--- config.mk ---
export PLATFORM = asap7
export DESIGN_NAME = tx_phyretrain
export DESIGN_NICKNAME = d
export VERILOG_FILES = /design/src/rtl/tx_phyretrain.sv
export SDC_FILE = /design/constraint.sdc
export NUM_CORES = 1
export LEC_CHECK = 0
export BUFFER_PORTS_ARGS = -buffer_cell BUFx2_ASAP7_75t_R
export CAP_MARGIN = 40
export CORE_ASPECT_RATIO = 1.1
export CORE_UTILIZATION = 35
export CORNER = TC
export DETAILED_ROUTE_END_ITERATION = 6
export PLACE_DENSITY = 0.55
export SLEW_MARGIN = 20
export SYNTH_ARGS = -nofsm -noshare
export SYNTH_HDL_FRONTEND = slang
export SYNTH_SLANG_ARGS = --single-unit
--- constraint.sdc ---
# times in ps, capacitances in fF
create_clock -name i_clk -period 355 [get_ports i_clk]
set_input_delay 53.25 -clock i_clk [delete_from_list [all_inputs] [get_ports i_clk]]
set_output_delay 53.25 -clock i_clk [all_outputs]
set_load 5 [all_outputs]
--- src/rtl/tx_phyretrain.sv ---
// tx_phyretrain: transmit-side PHYRETRAIN handshake (latch cause, send START_REQ, await START_RESP or timeout)
// Ports: i_clk/i_rst_n clock and async active-low reset; i_phyretrain_en LTSM enable;
//   i_txselfcal_req/i_speedidle_req/i_repair_req local retrain causes; i_rx_msg_valid/i_decoded_SB_msg partner message;
//   i_SB_Busy/i_falling_edge_busy sideband status; i_rx_valid rx-side block presenting;
//   o_encoded_SB_msg_tx/o_valid_tx message to sideband; o_local_retrain_encoding one-hot cause;
//   o_phyretrain_end_tx handshake done; o_timeout no response in time.
module tx_phyretrain #(
  parameter int SB_MSG_WIDTH   = 4,
  parameter int TIMEOUT_CYCLES = 8000
) (
  input  logic                    i_clk,
  input  logic                    i_rst_n,
  input  logic                    i_phyretrain_en,
  input  logic                    i_txselfcal_req,
  input  logic                    i_speedidle_req,
  input  logic                    i_repair_req,
  input  logic                    i_rx_msg_valid,
  input  logic [SB_MSG_WIDTH-1:0] i_decoded_SB_msg,
  input  logic                    i_SB_Busy,
  input  logic                    i_falling_edge_busy,
  input  logic                    i_rx_valid,
  output logic [SB_MSG_WIDTH-1:0] o_encoded_SB_msg_tx,
  output logic [2:0]              o_local_retrain_encoding,
  output logic                    o_valid_tx,
  output logic                    o_phyretrain_end_tx,
  output logic                    o_timeout
);
  localparam int CW = $clog2(TIMEOUT_CYCLES);
  typedef enum logic [2:0] {IDLE, SEND_REQ, WAIT_RESP, TEST_FINISHED, TIMEOUT} state_t;
  state_t state, nxt;
  logic [CW-1:0] cnt;
  logic valid_q, pending, resp_seen;
  logic entry, active, resp_now, cnt_max, free, fall;
  assign entry    = state == IDLE && i_phyretrain_en;
  assign active   = state == SEND_REQ || state == WAIT_RESP;
  assign resp_now = i_rx_msg_valid && i_decoded_SB_msg == SB_MSG_WIDTH'(2);
  assign cnt_max  = cnt == CW'(TIMEOUT_CYCLES - 1);
  assign free     = !i_SB_Busy && !i_rx_valid;
  assign fall     = valid_q && !o_valid_tx;
  always_comb begin
    nxt = state;
    if (!i_phyretrain_en) nxt = IDLE;
    else if (state == IDLE) nxt = SEND_REQ;
    else if (state == SEND_REQ) nxt = cnt_max ? TIMEOUT : fall ? WAIT_RESP : SEND_REQ;
    else if (state == WAIT_RESP) nxt = (resp_seen || resp_now) ? TEST_FINISHED : cnt_max ? TIMEOUT : WAIT_RESP;
  end
  always_ff @(posedge i_clk or negedge i_rst_n)
    if (!i_rst_n) state <= IDLE;
    else state <= nxt;
  always_ff @(posedge i_clk or negedge i_rst_n) begin
    if (!i_rst_n) begin
      cnt                      <= '0;
      valid_q                  <= 1'b0;
      pending                  <= 1'b0;
      resp_seen                <= 1'b0;
      o_encoded_SB_msg_tx      <= '0;
      o_local_retrain_encoding <= 3'b000;
      o_valid_tx               <= 1'b0;
      o_phyretrain_end_tx      <= 1'b0;
      o_timeout                <= 1'b0;
    end else begin
      valid_q             <= o_valid_tx;
      resp_seen           <= active && i_phyretrain_en && (resp_seen || resp_now);
      cnt                 <= entry ? '0 : (active && !cnt_max) ? cnt + 1'b1 : cnt;
      o_phyretrain_end_tx <= i_phyretrain_en && (o_phyretrain_end_tx || (state == WAIT_RESP && nxt == TEST_FINISHED));
      o_timeout           <= i_phyretrain_en && (o_timeout || nxt == TIMEOUT);
      o_encoded_SB_msg_tx <= !i_phyretrain_en ? '0 : entry ? SB_MSG_WIDTH'(1) : o_encoded_SB_msg_tx;
      if (entry)
        o_local_retrain_encoding <= i_speedidle_req ? 3'b010 : i_repair_req ? 3'b100 :
                                    {2'b00, i_txselfcal_req | ~(i_speedidle_req | i_repair_req | i_txselfcal_req)};
      if (!i_phyretrain_en) begin
        o_valid_tx <= 1'b0;
        pending    <= 1'b0;
      end else if (entry) begin
        o_valid_tx <= !i_falling_edge_busy && free;
        pending    <= i_falling_edge_busy || !free;
      end else if (i_falling_edge_busy) begin
        o_valid_tx <= 1'b0;
      end else if (pending && free) begin
        o_valid_tx <= 1'b1;
        pending    <= 1'b0;
      end
    end
  end
endmodule

; ---- Word-level counts from Yosys, hierarchy flattened
; Cells that the tools add are included.
[op_classes]
n_addsub = 1
eq_ne = 10
n_mux = 22
bitwise_logic = 4
n_reduce_logical = 26
[ops]
columns = operator, count
row1 = $mux W3, 9
row2 = $mux W13, 2
row3 = $add A13 B1 Y13 const B, 1
row4 = $eq A13 B13 Y1 const B, 1
row5 = $logic_and A1 B1 Y1, 12
row6 = $mux W1, 8
row7 = $mux W4, 2
row8 = $eq A3 B2 Y1 const B, 2
row9 = $logic_not A1 Y1, 6
row10 = $logic_or A1 B1 Y1, 5
row11 = $eq A4 B2 Y1 const B, 1
row12 = $ne A4 B1 Y1 const B, 1
row13 = $eq A3 B1 Y1 const B, 1
row14 = $eq A3 B3 Y1 const B, 1
row15 = $logic_not A3 Y1, 1
row16 = $ne A3 B1 Y1 const B, 1
row17 = $ne A3 B2 Y1 const B, 1
row18 = $or A1 B1 Y1, 3
row19 = $mux W2, 1
row20 = $ne A2 B1 Y1 const B, 1
row21 = $reduce_and A2 Y1, 1
row22 = $reduce_bool A2 Y1, 1
row23 = $not A1 Y1, 1
[totals]
register_bits = 29
in_bits = 14
out_inout_bits = 10
wordCells = 73

; ---- Logic depth before layout (Yosys ltp)
; Gate-level depths: netlist of the first run.
[depth]
depth_word = 12
mapped_depth = 7
depth_no_buf = 5

; ---- Least setup slack after synthesis of the first run
; No wires, ideal clock.
[synth_path]
path_type = reg2reg
start = register cnt[0]
end = register cnt[12]
setup_ps = 20.0
arrival_time_ps = 289.3
t_required_ps = 335.0
slack_ps = 45.7
path_stages_with_launch = 7
path_buffers = 1
period_less_slack_ps = 309.3
path_cell_list = DFFASRHQNx1 -> OR5x1 -> BUFx3 -> OR3x1 -> OR4x2 -> OAI21x1 -> AND3x2
[synth_between]
elab_chain_cells = 4
elab_cells_between_ends = 7
cone_classes = add/sub (1) / eq/ne (1) / mux (2) / reduce/logical (3)
[synth_rtl]
columns = element, line_no
row1 = "start, declared", 31  ; logic [CW-1:0] cnt;
row2 = "start signal, assigned", 64  ; cnt <= entry ? '0 : (active && !cnt_max) ? cnt + 1'b1 : cnt;
row3 = "parallel branches: the longest is 4 deep, another holds $add A13 B1 Y13", --
; Parallel ways; which one is timed is not known. The select of a mux whose other input is x is not followed.
; A chain may end at the register's enable or synchronous reset.

; ---- Worst setup path after layout of the first run
[layout_path]
start = register cnt[1]
end = register cnt[7]
; Same word-level chain as after synthesis.

==> summary.txt, run 1 <==
Critical path
  – Critical path, cell by cell: OR5x1, BUFx3, NOR3x1, AO21x1, OR4x1, AND3x1
  – Endpoint class of the critical path: flip-flop
  – CP max-delay cell: DFFASRHQNx1
  – Worst path required time: about 390 ps
  – Critical Path Fanout Max: 10
  – CP startpoint kind: flip-flop
  – R2R depth: 6
  – CP Class: reg2reg
  – Crit-path max cell delay: around 81 ps
  – CP Data Arrival Time: between 300 and 400 ps

Clock tree
  – Clock sink total: 26
  – Htree depth: 1
  – Clock root buffer: BUFx2
  – CTS resizes: 0
  – Clock slew at reported path FFs: 43 ps
  – Num CTS Buffers: 3
  – CTS tree: built
  – Clk Latency, worst-skew pair: 52 ps
  – Postcts setup bufs: 0
  – Post-CTS Hold Buffers: 0
  – CTS max path bufs: 2

GRT
  – M2 GRT Util: between 10 and 15%
  – Vias in the first global route: around 1400
  – Total grt overflow: 0
  – Pin count of the biggest net entering global routing: 27
  – Tot GR Track Use: about 5.2%
  – M3 Usage GRT: a little under an eighth
  – First-pass GRT wire length: around 640 µm
  – M4 GRT Util: approximately 1.3%
  – Layer with the highest usage: M3

Placed design
  – Placer's final routability congestion estimate: 0.530
  – Cell Area, Placed: roughly 25 µm²
  – Port bufs: 19
  – Dpl hpwl: about 290 µm

Synth
  – Xor/xnor cell area share of the yosys netlist: approximately 3.2%
  – Post-Syn Area: just over 20 µm²
  – Synth cell types: 31
  – Yosys reg bits: 26
  – Adder-cell share of the synthesized area: 0%
  – Mapped Cells: between 100 and 150
  – Area share of and/or/nand/nor cells after synthesis: 24.5%
  – Compound-Gate Fraction of Synth Area: 17.1%
  – Largest family of logic cells by synthesized area: simple AND/OR/NAND/NOR gates
  – Sequential element share of the synthesized area: 47.5%
  – Synth warn: 1
  – Syn avg cell area: ~0.14 µm²

Floorplan
  – Die X: just over 9 µm
  – Die Area: between 90 and 100 µm²
  – Core Area: between 50 and 60 µm²
  – IO Pins: 24
  – Standard-cell rows: 29
  – Starting density of the core: between 30% and 40%
  – Die height: between 10 and 15 µm

Route
  – DR vias: 1451
  – Final WL: roughly 380 µm
  – Routed Antenna Nets: 0
  – Pre-antenna DRT Iters: 3
  – Iter 0 DRT Violations: 44
  – Residual DRC: 0
  – Avg Vias per Cell: between 5 and 6
  – Avg WL per Cell: 1.52 µm

STA
  – Fmax: roughly 3.3 GHz
  – Slew margin rel.: between 60 and 70%
  – Clock skew: 6.29 ps
  – Worst-Margin Slew: 122 ps
  – Sum Neg Setup Slack: 0 ps
  – Tmin final: between 300 and 400 ps
  – Final Hold Vio Count: 0
  – Unrepaired setup endpoints after global routing: no
  – Final period util: a little under nine tenths
  – Final Max Tran Viols: 0
  – Final setup vio count: 0

Cells and area
  – Final #Nets: a little over 200
  – Seq. cell area: just under 10 µm²
  – Final instance area: 24.9 µm²
  – Ant diodes: 0
  – Most frequent cells in the layout: 26 x DFFASRHQNx1, 26 x TIEHIx1, 22 x BUFx2, 21 x INVx1, 10 x AND3x1
  – Multi-input logic area: slightly above 9 µm²
  – Area grow syn2layout: 19.9%
  – Ratio of cells with drive above 1 in the final layout: between 20% and 30%
  – Fill cells: 320

Power and ir drop
  – Power per cell area: approximately 5800 nW/µm²
  – LEAKAGE: ~16 nW
  – VDD IR-drop max: between 1000 and 1500 µV

Min path
  – Worst hold path type: in2async

Run
  – Max-cap violations: 0

Outcome
  – Status: finished, final reports clean
[power by group]
group	leakage (nW)	total (W)	switching (W)	internal, W
registers	3.88	0.0000683	0.00000570	0.0000625
logic	11.4	0.0000384	0.0000209	0.0000175
clock network	0.281	0.0000371	0.0000271	0.0000100
[synthesized netlist by cell type]
cell type,instances,area share (%)
AND2x2,6,2.5
AND3x1,10,4.2
AND3x2,2,0.98
AND5x1,1,0.56
AO21x1,8,3.4
AO221x1,1,0.70
AO22x1,2,1.3
AO31x2,1,1.1
AO32x1,1,0.56
AOI21x1,1,0.56
BUFx2,7,2.5
BUFx3,1,0.42
DFFASRHQNx1,26,48
INVx1,21,4.4
NAND2x1,7,3.0
NOR2x1,7,3.0
NOR3x1,2,1.5
OA211x2,7,3.9
OA21x2,3,1.5
OAI21x1,6,3.4
OAI22x1,1,0.70
OR2x2,3,1.3
OR3x1,9,3.8
OR4x1,3,1.5
OR4x2,1,0.56
OR5x1,3,1.7
TIEHIx1,1,0.21
TIELOx1,1,0.21
XNOR2x1,1,0.84
XNOR2x2,2,1.5
XOR2x2,1,0.77
[metrics by stage]
stage / total power, W / hold WS, ps / cells / utilization (%) / setup slack, ps
floorplan: 0.0000993 / 32.1 / 173 / - / 45.7
global placement: 0.000108 / 56.4 / 244 / 43.1 / 57.9
detailed placement: 0.000109 / 57.8 / 244 / 43.1 / 55.4
CTS: 0.000145 / 13.0 / 248 / 43.6 / 53.4
global route: 0.000150 / 12.5 / 248 / 43.6 / 39.0
finish: 0.000144 / 11.8 / 248 / 43.6 / 52.5
[worst max-delay path: cells and delay by family (launching register included)]
kind	cells	cell delay, ps
AOI/OAI and AO/OA	1	51
buffers and inverters	1	27
DFF	1	81
and+or+nand+nor	4	128
[registers in the layout (all words and copies together), names as in the netlist]
register and flops:
cnt 13, o_encoded_SB_msg_tx 1, o_local_retrain_encoding 3, o_phyretrain_end_tx 1, o_timeout 1, o_valid_tx 1
pending 1, resp_seen 1, state 3, valid_q 1
[kinds of logic (layout without fill, tap and decap cells)]
kind of cell,after synthesis,in the layout
AO/OA/AOI/OAI,31,31
XOR/XNOR,4,4
buffers and inverters,29,46
flip-flops,26,26
other,2,29
AND/OR/NAND/NOR,54,54
[routing by layer]
layer / share of wire (%) / wire (µm)
M2: 40 / 150
M3: 52 / 195
M4: 4.8 / 18
M5: 3.4 / 13
M6: 0 / 0
M7: 0 / 0
[final cells by class]
type                            count  share of cell area, %
Sequential cell                    26                   39.6
Tap cell                           58                   6.80
Tie cell                           29                   5.10
Inverter                           21                   3.69
Clock inverter                      1                  0.293
Multi-Input combinational cell     89                   37.3
Timing Repair Buffer               21                   6.27
Clock buffer                        3                  0.879
[worst paths after layout]
kind | startpoint | end | slack [ps]
max in group asynchronous | i_rst_n | cnt[2]$_DFFE_PN0P_ | 312
worst max-delay path | cnt[1]$_DFFE_PN0P_ | cnt[7]$_DFFE_PN0P_ | 52
worst max register to register | cnt[1]$_DFFE_PN0P_ | cnt[7]$_DFFE_PN0P_ | 52
worst min-delay path | i_rst_n | o_phyretrain_end_tx$_DFF_PN0_ | 12
min in group i_clk | i_repair_req | o_local_retrain_encoding[0]$_DFFE_PN0P_ | 15
worst min register to register | o_local_retrain_encoding[0]$_DFFE_PN0P_ | o_local_retrain_encoding[0]$_DFFE_PN0P_ | 55
Note: power is estimated with default switching activity, not from simulation.
==> run 2: changes to the inputs <==
--- a/config.mk
+++ b/config.mk
@@ -11,6 +11,7 @@
 export CORE_UTILIZATION = 35
 export CORNER = TC
 export DETAILED_ROUTE_END_ITERATION = 6
+export GPL_TIMING_DRIVEN = 0
 export PLACE_DENSITY = 0.55
 export SLEW_MARGIN = 20
 export SYNTH_ARGS = -nofsm -noshare
==> run 2 against run 1 <==
- non-clock buffer count grew 6
- worst hold slack lost 0.19 ps
- critical path depth is the same
- worst setup slack lost 28 ps
- register-to-register slack lost 28 ps
- largest cell class unchanged
- sequential power grew 1%
- sequential cell count is the same
- first-iteration DRC count shrank 48%
- combinational power shrank 2%
- fmax shrank 8.4%
==> summary.txt, run 2 (same netlist as run 1, synthesis figures left out) <==
Floorplan
  – Die Area: 94.1 µm² (unchanged)
  – Core Area: 57.1 µm² (unchanged)
  – Die X: 9.34 µm (unchanged)
  – Standard-cell rows: 29 (unchanged)
  – IO Pins: 24 (unchanged)
  – Starting density of the core: 36.3% (unchanged)
  – Die height: 10.1 µm (unchanged)

GRT
  – Vias in the first global route: 1425 (was 1431)
  – First-pass GRT wire length: 648 µm (was 641 µm)
  – Pin count of the biggest net entering global routing: 27 (unchanged)
  – Tot GR Track Use: 5.36% (was 5.24%)
  – Total grt overflow: 0 (unchanged)

Critical path
  – CP Data Arrival Time: 369 ps (was 341 ps)
  – Endpoint class of the critical path: flip-flop (unchanged)
  – Critical path, cell by cell: OR5x1, BUFx3, OR3x1, OR4x2, OAI21x1, AND3x2 (was OR5x1, BUFx3, NOR3x1, AO21x1, OR4x1, AND3x1)
  – CP max-delay cell: DFFASRHQNx1 (unchanged)
  – Crit-path max cell delay: 85 ps (was 81 ps)
  – Reg2reg end: cnt[11]$_DFFE_PN0P_ (was cnt[7]$_DFFE_PN0P_)
  – Worst path required time: 394 ps (was 393 ps)
  – CP Class: reg2reg (unchanged)
  – R2R depth: 6 (unchanged)
  – Critical Path Fanout Max: 6 (was 10)
  – Reg2reg setup slack: 25 ps (was 52 ps)
  – CP startpoint kind: flip-flop (unchanged)
  – Reg-to-reg startpoint: cnt[0]$_DFFE_PN0P_ (was cnt[1]$_DFFE_PN0P_)

STA
  – Fmax: 3.03 GHz (was 3.31 GHz)
  – Tmin final: 330 ps (was 303 ps)
  – Slew margin rel.: 63.4% (was 61.9%)
  – Final Hold Vio Count: 0 (unchanged)
  – Sum Neg Setup Slack: 0 ps (unchanged)
  – Worst-Margin Slew: 117 ps (was 122 ps)
  – Final Max Tran Viols: 0 (unchanged)
  – Minimum hold slack: 11.6 ps (was 11.8 ps)
  – Final period util: 93.0% (was 85.2%)
  – Clock skew: 5.58 ps (was 6.29 ps)
  – Unrepaired setup endpoints after global routing: no (unchanged)
  – Final setup vio count: 0 (unchanged)

Cells and area
  – Multi-input logic area: 9.29 µm² (unchanged)
  – Area grow syn2layout: 21.9% (was 19.9%)
  – Fill cells: 310 (was 320)
  – Ratio of cells with drive above 1 in the final layout: 29.1% (was 26.8%)
  – Largest registers: cnt x13, o_local_retrain_encoding x3, state x3 (unchanged)
  – Seq. cell area: 9.86 µm² (unchanged)
  – Commonest non-fill, non-tap cell in the layout: BUFx2
  – Most frequent cells in the layout: 29 x BUFx2, 26 x DFFASRHQNx1, 26 x TIEHIx1, 21 x INVx1, 10 x AND3x1 (was 26 x DFFASRHQNx1, 26 x TIEHIx1, 22 x BUFx2, 21 x INVx1, 10 x AND3x1)
  – Number of flip-flops in the largest register: 13 (unchanged)
  – Ant diodes: 0 (unchanged)
  – Top reg by flops: cnt (unchanged)
  – Final #Nets: 211 (was 205)

Power and ir drop
  – Power per cell area: 5730 nW/µm² (was 5780 nW/µm²)
  – LEAKAGE: 16.1 nW (was 15.6 nW)
  – Reg power frac: 47.6% (was 47.5%)
  – Sw frac: 38.0% (was 37.4%)
  – Combinational group share of total power: 25.9% (was 26.7%)
  – Tot Pwr: 0.000145 W (was 0.000144 W)
  – Clk network pwr share: 26.5% (was 25.8%)
  – Switch Pwr: 0.0000550 W (was 0.0000537 W)
  – Int Power: 0.0000898 W (was 0.0000901 W)
  – VDD IR-drop max: 1470 µV (was 1320 µV)

Min path
  – Worst hold path type: in2async (unchanged)

Placed design
  – Dpl hpwl: 300 µm (was 285 µm)
  – Port bufs: 19 (unchanged)
  – Placer's final routability congestion estimate: 0.554 (was 0.530)

Clock tree
  – Clk Latency, worst-skew pair: 53 ps (was 52 ps)
  – Clock root buffer: BUFx2 (unchanged)
  – Clock sink total: 26 (unchanged)
  – CTS max path bufs: 2 (unchanged)
  – CTS tree: built (unchanged)
  – CTS resizes: 0 (unchanged)
  – Post-CTS Hold Buffers: 0 (unchanged)
  – Clock slew at reported path FFs: 46 ps (was 43 ps)
  – Postcts setup bufs: 0 (unchanged)
  – Htree depth: 1 (unchanged)
  – Num CTS Buffers: 3 (unchanged)

Run
  – Max-cap violations: 0 (unchanged)

Route
  – Avg Vias per Cell: 5.87 (was 5.85)
  – Residual DRC: 0 (unchanged)
  – Iter 0 DRT Violations: 23 (was 44)
  – Routed Antenna Nets: 0 (unchanged)
  – Pre-antenna DRT Iters: 4 (was 3)
  – Avg WL per Cell: 1.57 µm (was 1.52 µm)
  – DR vias: 1492 (was 1451)
  – Final WL: 400 µm (was 378 µm)

Outcome
  – Status: finished, final reports clean (unchanged)
-- run 2: cell types whose count changed in the layout (fill, tap and decap cells not counted), sizes merged --
cell	before	now
BUF	24	30
-- run 2: stage by stage --
stage | util [%] | setup slack, ps | area, µm² | instances
5_1_grt | 44.3 | 15.7 | 25.3 | 254
3_5_place_dp | 43.8 | 31.8 | 25.0 | 250
3_3_place_gp | 43.8 | 33.4 | 25.0 | 250
6_report | 44.3 | 24.9 | 25.3 | 254
4_1_cts | 44.3 | 23.7 | 25.3 | 254
2_1_floorplan | - | 45.7 | 21.9 | 173
-- run 2: worst max path at each step --
stage / endpoint / slack (ps) / start
3_3_place_gp: cnt[11]$_DFFE_PN0P_ / 33 / cnt[0]$_DFFE_PN0P_
3_5_place_dp: cnt[11]$_DFFE_PN0P_ / 32 / cnt[0]$_DFFE_PN0P_
4_1_cts: cnt[11]$_DFFE_PN0P_ / 24 / cnt[0]$_DFFE_PN0P_
5_1_grt: cnt[11]$_DFFE_PN0P_ / 16 / cnt[0]$_DFFE_PN0P_
6_report: cnt[11]$_DFFE_PN0P_ / 25 / cnt[0]$_DFFE_PN0P_
2_1_floorplan: cnt[12]$_DFFE_PN0P_ / 46 / cnt[0]$_DFFE_PN0P_
-- run 2: layout make-up --
class                   count  share of cell area, %
plain buffers               8                   2.36
clock buffers               3                  0.865
clock inverters             1                  0.288
inverters                  21                   3.63
multi-input cells          89                   36.7
flip-flops and latches     26                   39.0
well taps                  58                   6.69
tie cells                  29                   5.01
repair buffers             19                   5.48
-- run 2: per-layer routing --
layer | share of wire [%] | global-route usage (%) | wire length (µm) | up-vias
M7 | 0 | 0 | 0 | -
M6 | 0 | 0 | 0 | 0
M5 | 3.8 | 1.79 | 15 | 0
M4 | 6.0 | 1.43 | 24 | 17
M3 | 49 | 11.2 | 196 | 75
M2 | 41 | 11.6 | 163 | 836
M1 | - | - | - | 564
-- run 2: power groups by stage --
stage	Sequential (W)	Combinational [W]	Clock [W]
2_1_floorplan	0.0000703	0.0000290	0
3_3_place_gp	0.0000710	0.0000369	0
3_5_place_dp	0.0000712	0.0000375	0
4_1_cts	0.0000691	0.0000376	0.0000390
5_1_grt	0.0000698	0.0000394	0.0000417
6_report	0.0000690	0.0000375	0.0000383
-- run 2: worst max-delay path: cells and delay by family, from the launching register on --
| kind | cells | cell delay, ps |
|---|---|---|
| and+or+nand+nor | 4 | 188 |
| DFF | 1 | 85 |
| buffers and inverters | 1 | 26 |
| AOI/OAI and AO/OA | 1 | 17 |
==> run 3: changes to the inputs <==
--- a/config.mk
+++ b/config.mk
@@ -10,6 +10,7 @@
 export CORE_ASPECT_RATIO = 1.1
 export CORE_UTILIZATION = 35
 export CORNER = TC
+export CTS_BUF_LIST = BUFx8_ASAP7_75t_R
 export DETAILED_ROUTE_END_ITERATION = 6
 export GPL_TIMING_DRIVEN = 0
 export PLACE_DENSITY = 0.55
==> run 3 against run 2 <==
- count of clock-buffer cells in the layout did not move
- worst hold slack improved by 12 ps
- clock power rose by 54%
- register-to-register slack improved by 5 ps
- critical endpoint unchanged
- via count fell by 1.9%
- cell count did not move
- fmax rose by 1.4%
- sequential share of layout area fell by 0.47 points
==> summary.txt, run 3 (same netlist as run 1, synthesis figures left out) <==
Floorplan
  – Starting density of the core: 36.3% (unchanged)
  – Die X: 9.34 µm (unchanged)
  – Die Area: 94.1 µm² (unchanged)
  – Die height: 10.1 µm (unchanged)
  – Core Area: 57.1 µm² (unchanged)
  – IO Pins: 24 (unchanged)
  – Standard-cell rows: 29 (unchanged)

Run
  – Max-cap violations: 0 (unchanged)

Clock tree
  – CTS max path bufs: 2 (unchanged)
  – Postcts setup bufs: 0 (unchanged)
  – Htree depth: 1 (unchanged)
  – CTS resizes: 0 (unchanged)
  – Clock slew at reported path FFs: 19 ps (was 46 ps)
  – Clock sink total: 26 (unchanged)
  – Clock root buffer: BUFx8 (was BUFx2)
  – Clk Latency, worst-skew pair: 47 ps (was 53 ps)
  – CTS tree: built (unchanged)
  – Post-CTS Hold Buffers: 0 (unchanged)
  – Num CTS Buffers: 3 (unchanged)

Cells and area
  – Fill cells: 310 (unchanged)
  – Top reg by flops: cnt (unchanged)
  – Seq. cell area: 9.86 µm² (unchanged)
  – Ratio of cells with drive above 1 in the final layout: 29.1% (unchanged)
  – Largest registers: cnt x13, o_local_retrain_encoding x3, state x3 (unchanged)
  – Multi-input logic area: 9.29 µm² (unchanged)
  – Area grow syn2layout: 23.4% (was 21.9%)
  – Ant diodes: 0 (unchanged)
  – Most frequent cells in the layout: 26 x BUFx2, 26 x DFFASRHQNx1, 26 x TIEHIx1, 21 x INVx1, 10 x AND3x1 (was 29 x BUFx2, 26 x DFFASRHQNx1, 26 x TIEHIx1, 21 x INVx1, 10 x AND3x1)
  – Final #Nets: 211 (unchanged)
  – Number of flip-flops in the largest register: 13 (unchanged)

STA
  – Setup WS post-layout: 29.5 ps (was 24.9 ps)
  – Unrepaired setup endpoints after global routing: no (unchanged)
  – Final period util: 91.7% (was 93.0%)
  – Clock skew: 2.82 ps (was 5.58 ps)
  – Final Hold Vio Count: 0 (unchanged)
  – Final setup vio count: 0 (unchanged)
  – Tmin final: 325 ps (was 330 ps)
  – Final Max Tran Viols: 0 (unchanged)
  – Fmax: 3.07 GHz (was 3.03 GHz)
  – Slew margin rel.: 63.5% (was 63.4%)
  – Sum Neg Setup Slack: 0 ps (unchanged)
  – Worst-Margin Slew: 117 ps (about the same)

GRT
  – Pin count of the biggest net entering global routing: 27 (unchanged)
  – Tot GR Track Use: 5.34% (was 5.36%)
  – M2 GRT Util: 11.5% (was 11.6%)
  – M3 Usage GRT: 11.4% (was 11.2%)
  – Vias in the first global route: 1420 (was 1425)
  – M4 GRT Util: 1.43% (unchanged)
  – Total grt overflow: 0 (unchanged)
  – Layer with the highest usage: M2 (unchanged)
  – First-pass GRT wire length: 648 µm (unchanged)

Critical path
  – Crit path capture: cnt[11]$_DFFE_PN0P_ (unchanged)
  – Reg2reg setup slack: 30 ps (was 25 ps)
  – Endpoint class of the critical path: flip-flop (unchanged)
  – Reg2reg end: cnt[11]$_DFFE_PN0P_ (unchanged)
  – CP Data Arrival Time: 356 ps (was 369 ps)
  – Reg-to-reg startpoint: cnt[0]$_DFFE_PN0P_ (unchanged)
  – R2R depth: 6 (unchanged)
  – Worst path required time: 386 ps (was 394 ps)
  – CP startpoint kind: flip-flop (unchanged)
  – Critical Path Fanout Max: 6 (unchanged)
  – CP Class: reg2reg (unchanged)
  – Worst Setup SP: cnt[0]$_DFFE_PN0P_ (unchanged)

Placed design
  – Worst slack at placement: 31.8 ps (unchanged)
  – Placer's final routability congestion estimate: 0.554 (unchanged)
  – Dpl hpwl: 300 µm (unchanged)
  – Port bufs: 19 (unchanged)

Route
  – Final WL: 396 µm (was 400 µm)
  – DRT M2 WL: 161 µm (was 163 µm)
  – Residual DRC: 0 (unchanged)
  – DR vias: 1464 (was 1492)
  – Pre-antenna DRT Iters: 4 (unchanged)
  – Avg Vias per Cell: 5.76 (was 5.87)
  – Iter 0 DRT Violations: 26 (was 23)
  – M4 routed WL: 21 µm (was 24 µm)
  – Avg WL per Cell: 1.56 µm (was 1.57 µm)
  – Routed Antenna Nets: 0 (unchanged)
  – Wire length on M3: 197 µm (was 196 µm)

Outcome
  – Status: finished, final reports clean (unchanged)

Power and ir drop
  – VDD IR-drop max: 1680 µV (was 1470 µV)
  – Power per cell area: 6490 nW/µm² (was 5730 nW/µm²)
  – Tot Pwr: 0.000166 W (was 0.000145 W)
  – LEAKAGE: 16.7 nW (was 16.1 nW)

Min path
  – Worst hold path type: in2async (unchanged)
-- run 3: cell types whose count changed in the layout (fill, tap and decap cells not counted) --
cell,previous run,this run
BUFx2,29,26
BUFx8,0,3
-- run 3: metrics by stage --
stage | hold WS, ps | utilization (%) | cell area, µm² | std cells
CTS | 25.3 | 44.9 | 25.6 | 254
floorplan | 32.1 | - | 21.9 | 173
finish | 23.5 | 44.9 | 25.6 | 254
global route | 26.0 | 44.9 | 25.6 | 254
global placement | 56.5 | 43.8 | 25.0 | 250
detailed placement | 57.2 | 43.8 | 25.0 | 250
-- run 3: critical path: stages, from the launching register on --
cell	delay [ps]
DFFASRHQNx1	78
OR5x1	53
BUFx3	26
OR3x1	44
OR4x2	62
OAI21x1	17
AND3x2	29
-- run 3: how the worst min path moves through the flow --
stage / start / to / cells after the start
floorplan: i_rst_n / cnt[0]$_DFFE_PN0P_ / 0
global route: i_rst_n / o_phyretrain_end_tx$_DFF_PN0_ / 1
detailed placement: o_local_retrain_encoding[0]$_DFFE_PN0P_ / o_local_retrain_encoding[0]$_DFFE_PN0P_ / 1
CTS: i_rst_n / cnt[2]$_DFFE_PN0P_ / 1
finish: i_rst_n / cnt[2]$_DFFE_PN0P_ / 1
global placement: o_local_retrain_encoding[0]$_DFFE_PN0P_ / o_local_retrain_encoding[0]$_DFFE_PN0P_ / 1
-- run 3: cell type report --
type / count / share of cell area (%)
Sequential cell: 26 / 38.5
Timing Repair Buffer: 19 / 5.41
Tap cell: 58 / 6.61
Clock buffer: 3 / 2.05
Clock inverter: 1 / 0.285
Buffer: 8 / 2.33
Inverter: 21 / 3.59
Tie cell: 29 / 4.95
Multi-Input combinational cell: 89 / 36.3
-- run 3: metal layers --
layer | share of wire (%) | vias up
M7 | 0 | -
M6 | 0 | 0
M5 | 3.8 | 0
M4 | 5.3 | 17
M3 | 50 | 64
M2 | 41 | 819
M1 | - | 564
-- run 3: report_power, final --
| part | internal [W] | switching [W] |
|---|---|---|
| Sequential | 0.0000632 | 0.00000643 |
| Combinational | 0.0000172 | 0.0000203 |
| Clock | 0.0000301 | 0.0000289 |
| Total | 0.000111 | 0.0000556 |
